===== config.mk =====
export PLATFORM = ihp-sg13g2
export DESIGN_NAME = fp64_row_feeder
export DESIGN_NICKNAME = d
export VERILOG_FILES = /design/src/rtl/fp64_row_feeder.sv
export SDC_FILE = /design/constraint.sdc
export NUM_CORES = 2
export LEC_CHECK = 0
export ABC_AREA = 1
export ABC_CLOCK_PERIOD_IN_PS = 2600
export BUFFER_PORTS_ARGS = -buffer_cell sg13g2_buf_2
export CORE_MARGIN = 22
export CORE_UTILIZATION = 30
export CTS_CLUSTER_SIZE = 4
export DETAILED_ROUTE_END_ITERATION = 10
export PLACE_DENSITY = 0.52
export SYNTH_ARGS = -nofsm -noshare
export SYNTH_HDL_FRONTEND = slang
export SYNTH_SLANG_ARGS = --single-unit

===== constraint.sdc =====
create_clock -name clk -period 2.6 [get_ports clk]
set_input_delay 0.39 -clock clk [delete_from_list [all_inputs] [get_ports clk]]
set_output_delay 0.39 -clock clk [all_outputs]
set_load 0.02 [all_outputs]

===== src/rtl/fp64_row_feeder.sv =====
// rtl/fp64_row_feeder.sv - serializes the kept fp64 lanes of each row into the accumulator
// and forwards the returned row sum tagged with a wrapping row index.
module fp64_row_feeder #(
  parameter int LANES = 8,
  parameter int IDX_W = 16
) (
  input  logic                  clk,
  input  logic                  rst,
  input  logic [64*LANES-1:0]   s_tdata,
  input  logic [LANES-1:0]      s_tkeep,
  input  logic                  s_tlast,
  input  logic                  s_tvalid,
  output logic                  s_tready,
  output logic [63:0]           m_fp64_tdata,
  output logic                  m_fp64_tvalid,
  input  logic                  m_fp64_tready,
  output logic                  clr_valid,
  input  logic                  clr_ready,
  input  logic [63:0]           s_sum_tdata,
  input  logic                  s_sum_tvalid,
  output logic                  s_sum_tready,
  output logic [63:0]           m_sum_tdata,
  output logic [IDX_W-1:0]      m_sum_tuser,
  output logic                  m_sum_tvalid,
  input  logic                  m_sum_tready
);

  localparam int SEL_W = (LANES > 1) ? $clog2(LANES) : 1;
  localparam logic [63:0] NEG_ZERO = 64'h8000_0000_0000_0000;

  typedef enum logic [2:0] {IDLE, CLEAR, FEED, WAIT_SUM, EMIT} state_t;
  state_t state, state_nxt;

  logic [64*LANES-1:0] buf_data;
  logic [LANES-1:0]    buf_keep;
  logic                buf_last;
  logic                buf_valid;
  logic                elem_seen;
  logic [63:0]         sum_q;
  logic [IDX_W-1:0]    row_idx;

  logic [SEL_W-1:0]    lane_sel;
  logic [63:0]         lane_data;
  logic [LANES-1:0]    lane_onehot;
  logic                in_fire;
  logic                elem_fire;
  logic                beat_retire;

  // Lowest remaining kept lane wins, so lanes leave in ascending order.
  always_comb begin
    lane_sel = '0;
    for (int i = LANES - 1; i >= 0; i--) begin
      if (buf_keep[i]) lane_sel = SEL_W'(i);
    end
  end

  assign lane_data   = buf_data[64*lane_sel +: 64];
  assign lane_onehot = buf_keep & (~buf_keep + LANES'(1));

  assign s_tready      = (state == FEED) && !buf_valid;
  assign in_fire       = s_tvalid && s_tready;
  assign m_fp64_tvalid = buf_valid && (|buf_keep);
  assign elem_fire     = m_fp64_tvalid && m_fp64_tready;
  // The beat leaves the buffer on the same edge as its last element, or one
  // cycle after capture when nothing in it was kept.
  assign beat_retire   = buf_valid && ((buf_keep == '0) ||
                                       (elem_fire && (buf_keep == lane_onehot)));
  assign m_fp64_tdata  = (!m_fp64_tvalid || lane_data == NEG_ZERO) ? 64'd0 : lane_data;

  assign clr_valid    = (state == CLEAR);
  assign s_sum_tready = (state == WAIT_SUM);
  assign m_sum_tvalid = (state == EMIT);
  assign m_sum_tdata  = sum_q;
  assign m_sum_tuser  = row_idx;

  always_comb begin
    state_nxt = state;
    case (state)
      IDLE:     if (s_tvalid) state_nxt = CLEAR;
      CLEAR:    if (clr_ready) state_nxt = FEED;
      FEED: begin
        if (beat_retire && buf_last) state_nxt = (elem_seen || elem_fire) ? WAIT_SUM : EMIT;
      end
      WAIT_SUM: if (s_sum_tvalid) state_nxt = EMIT;
      EMIT:     if (m_sum_tready) state_nxt = IDLE;
      default:  state_nxt = IDLE;
    endcase
  end

  always_ff @(posedge clk) begin
    if (rst) begin
      state     <= IDLE;
      buf_data  <= '0;
      buf_keep  <= '0;
      buf_last  <= 1'b0;
      buf_valid <= 1'b0;
      elem_seen <= 1'b0;
      sum_q     <= '0;
      row_idx   <= '0;
    end else begin
      state <= state_nxt;

      if (state == CLEAR) elem_seen <= 1'b0;
      else if (elem_fire) elem_seen <= 1'b1;

      if (in_fire) begin
        buf_valid <= 1'b1;
        buf_data  <= s_tdata;
        buf_keep  <= s_tkeep;
        buf_last  <= s_tlast;
      end else begin
        if (elem_fire) buf_keep <= buf_keep & ~lane_onehot;
        if (beat_retire) buf_valid <= 1'b0;
      end

      // A row that never sent an element reports zero without asking the accumulator.
      if (state == FEED && state_nxt == EMIT) sum_q <= '0;
      else if (state == WAIT_SUM && s_sum_tvalid) sum_q <= s_sum_tdata;

      if (state == EMIT && m_sum_tready) row_idx <= row_idx + IDX_W'(1);
    end
  end

endmodule


==> out/qor.yml <==
status:
  status: "finished with violations"
  violations: "fanout limit, setup timing"
placed_design:
  place_ws_ns: -0.3554
  port_buffers: 740
  place.gp.congestion: 0.5956
  hpwl_um: 173600
clocking:
  cts_tree: "done"
  htreeDepth: 5
  clock_latency_ns: 0.41
  root_buffer: "buf_16"
  cts_made_buffers: 201
  clk_path_buf_depth: 4
  cts_sinks: 606
  clkTransAtPathRegs_ns: 0.02
  hold_buffers: 0
setup_path:
  path_class: "reg -> out"
  crit_chain: "nor2_2 -> nand2_2 -> inv_4 -> nand2_2 -> buf_8 -> buf_16 -> buf_1 -> nor2_1 -> a21oi_1 -> nand2_1 -> nand3_1 -> nand2_2 -> nand2_1 -> nor2_1 -> nand2_1 -> nor2_1 -> nand2_1 -> nor2_2 -> buf_2 -> buf_8 -> buf_1 -> nor3_2 -> buf_8"
  cp_data_arrival_time_ns: 2.62
  start_kind: "register"
  critPathMostFrequentCell: "nand2_1"
  endpoint_kind: "output pin"
  crit_slowest_cell: "dfrbpq_2"
  cp.required_ns: 2.21
  critPathMaxFanout: 7
  max_stage_delay_ns: 0.18
final_layout:
  antenna_cells: 0
  syn2layout_area_growth_pct: 48.08
  layout.nets: 6547
  ff_latch_area_mm2: 0.02969
  n_fill_cell: 11490
  drive_above_1_share_pct: 24.30
  multi_input_area_mm2: 0.02202
sta:
  hold_viol: 0
  timing.final.ws_setup_ns: -0.4145
  period_needed_ns: 3.015
  slew_headroom_pct: 82.87
  skew_ns: 0.008511
  timing.final.crit_share_pct: 115.9
  fmax_mhz: 331.7
  hold_slack_ns: 0.1562
  setup_viol: 64
  rsz0062_at_grt: "yes"
  drv_slew: 0
  fanout_violations: 1
  tightestPinTransition_ns: 0.4294
global_routing:
  antenna_found_initial: 7
  grt_pass1_wl_um: 279700
  grt_max_degree: 17
  grt-ovfl-total: 0
  grt_pass1_vias: 33210
  track_usage_pct: 11.31
route:
  drtIter0Drc: 1809
  drcViolationCount: 0
  wl_metal3_um: 98030
  wl_metal2_um: 99390
  vias: 32260
  wire_per_inst_um: 34.45
  dr.pass1.iters: 5
  routed_via_density: 5.411
  wl_metal4_um: 7724
  routed_wl_um: 205400
  ant_nets: 0
die:
  rows: 114
  ios: 741
  die_w_um: 478.5
  core_area_mm2: 0.1872
  die_y_um: 478.5
  dieArea_mm2: 0.2290
  tap_cells: 0
  start_util_pct: 30.25
synth:
  synth_commonest_cells: "827 x a21oi_1, 606 x dfrbpq_1, 546 x inv_1"
  synth.area.top_cells: "dfrbpq_1 52%, a21oi_1 13%, o21ai_1 8.4%, nand2_1 6.6%, inv_1 5.2%"
  synth_top_area_share_pct: 52.42
  yosysMostFrequentCell: "a21oi_1"
  synth_cells: 3950
  yosysTopAreaCell: "dfrbpq_1"
  synth-seq-cells: 606
  synth.distinct_cells: 27
  synthesis.area_mm2: 0.05663
  ys.flop_type: "dfrbpq_1"
  ys_seq_area_share_pct: 52.42
  avgSynthCellArea_um2: 14.34
  ys_warn_count: 1
pwr:
  clkPwrFrac_pct: 47.2
  switching_share_pct: 20.99
  intPower_mw: 26.54
  share_comb_of_total_power_pct: 13.6
  power.density_mw_per_mm2: 400.7
  power_switching_mw: 7.052
  power_frac_seq_pct: 39.2
  ir_drop_uv: 18220
  p_leak_nw: 7018
worst_hold_path:
  hold_path_class: "in -> reg"
job:
  drv_cap: 0
==> cell families after synthesis <==
kind of cell	share of synthesized area, %
compound gates	21.74
simple gates	15.27
buf+inv	10.56
flops	52.42
other cells	0.01281
==> worst paths after layout <==
check | end | start | cells past startpoint | slack (ns)
max | m_fp64_tdata[32] | buf_keep[3] | 23 | -0.41
min | m_sum_tdata[38] | s_sum_tdata[38] | 3 | 0.16
max reg2reg | m_sum_tdata[22] | buf_keep[3] | 15 | 0.46
min reg2reg | buf_data[319] | buf_data[319] | 2 | 0.28
==> layout make-up <==
type                            instances  area share, %
Multi-Input combinational cell       2477          26.26
Timing Repair Buffer                 1515          18.20
Clock buffer                          209          11.30
Clock inverter                          1       0.008654
Inverter                              548          3.583
Sequential cell                       606          35.40
Tie cell                              606          5.244
==> placed cells by master, fill, tap and decap left out, drive strengths merged <==
cell type     n
buf        1724
a21oi       828
tiehi       606
dfrbpq      606
inv         549
o21ai       525
nand2       521
nor2        369
nand3       127
nor3         87
nor2b        12
a22oi         3
nand4         2
nand3b        1
and2          1
nand2b        1
==> worst max-delay path: cells and delay by family, from the launching register on <==
kind	cells	cell delay (ns)
AOI/OAI and AO/OA	1	0.11
DFF	1	0.18
and+or+nand+nor	14	1.14
buffers and inverters	8	0.78
==> state kept, by name, summed over array words and instances (netlist names) <==
name and cells:
buf_valid 1, buf_last 1, buf_data 512, elem_seen 1
m_sum_tdata 64, state 3, m_sum_tuser 16, buf_keep 8
==> what timing repair did <==
action,in CTS,in global routing
resized for setup,303,79
pin swaps,68,35
setup buffers,86,9
endpoints found under the setup margin,64,64
==> power by group through the flow <==
stage	clock (mW)	sequential (mW)	combinational (mW)
final	15.9	13.2	4.57
after global routing	16.4	13.2	4.97
after CTS	15.9	13.2	4.45
after detailed placement	0	13.2	3.98
after global placement	0	13.2	3.98
after floorplan	0	13.2	1.74
==> metrics by stage <==
| step | utilization (%) | total power, mW | area (um2) | TNS (ns) | instances |
|---|---|---|---|---|---|
| after floorplan | - | 14.95 | 61030 | 0 | 4555 |
| after global placement | 38.18 | 17.22 | 71470 | -18.49 | 5665 |
| after detailed placement | 38.19 | 17.22 | 71490 | -19.59 | 5668 |
| after CTS | 44.49 | 33.54 | 83290 | -28.61 | 5955 |
| after global routing | 44.80 | 34.54 | 83870 | -40.59 | 5962 |
| final | 44.80 | 33.60 | 83870 | -24.39 | 5962 |
==> layer usage <==
layer,global-route usage [%],share of wire [%],up-vias
Metal2,25.67,48,14750
Metal4,0.5209,3.8,25
Metal1,-,-,16750
Metal3,19.58,48,737
Metal5,0.02502,0.11,-
(Power assumes the default switching activity.)
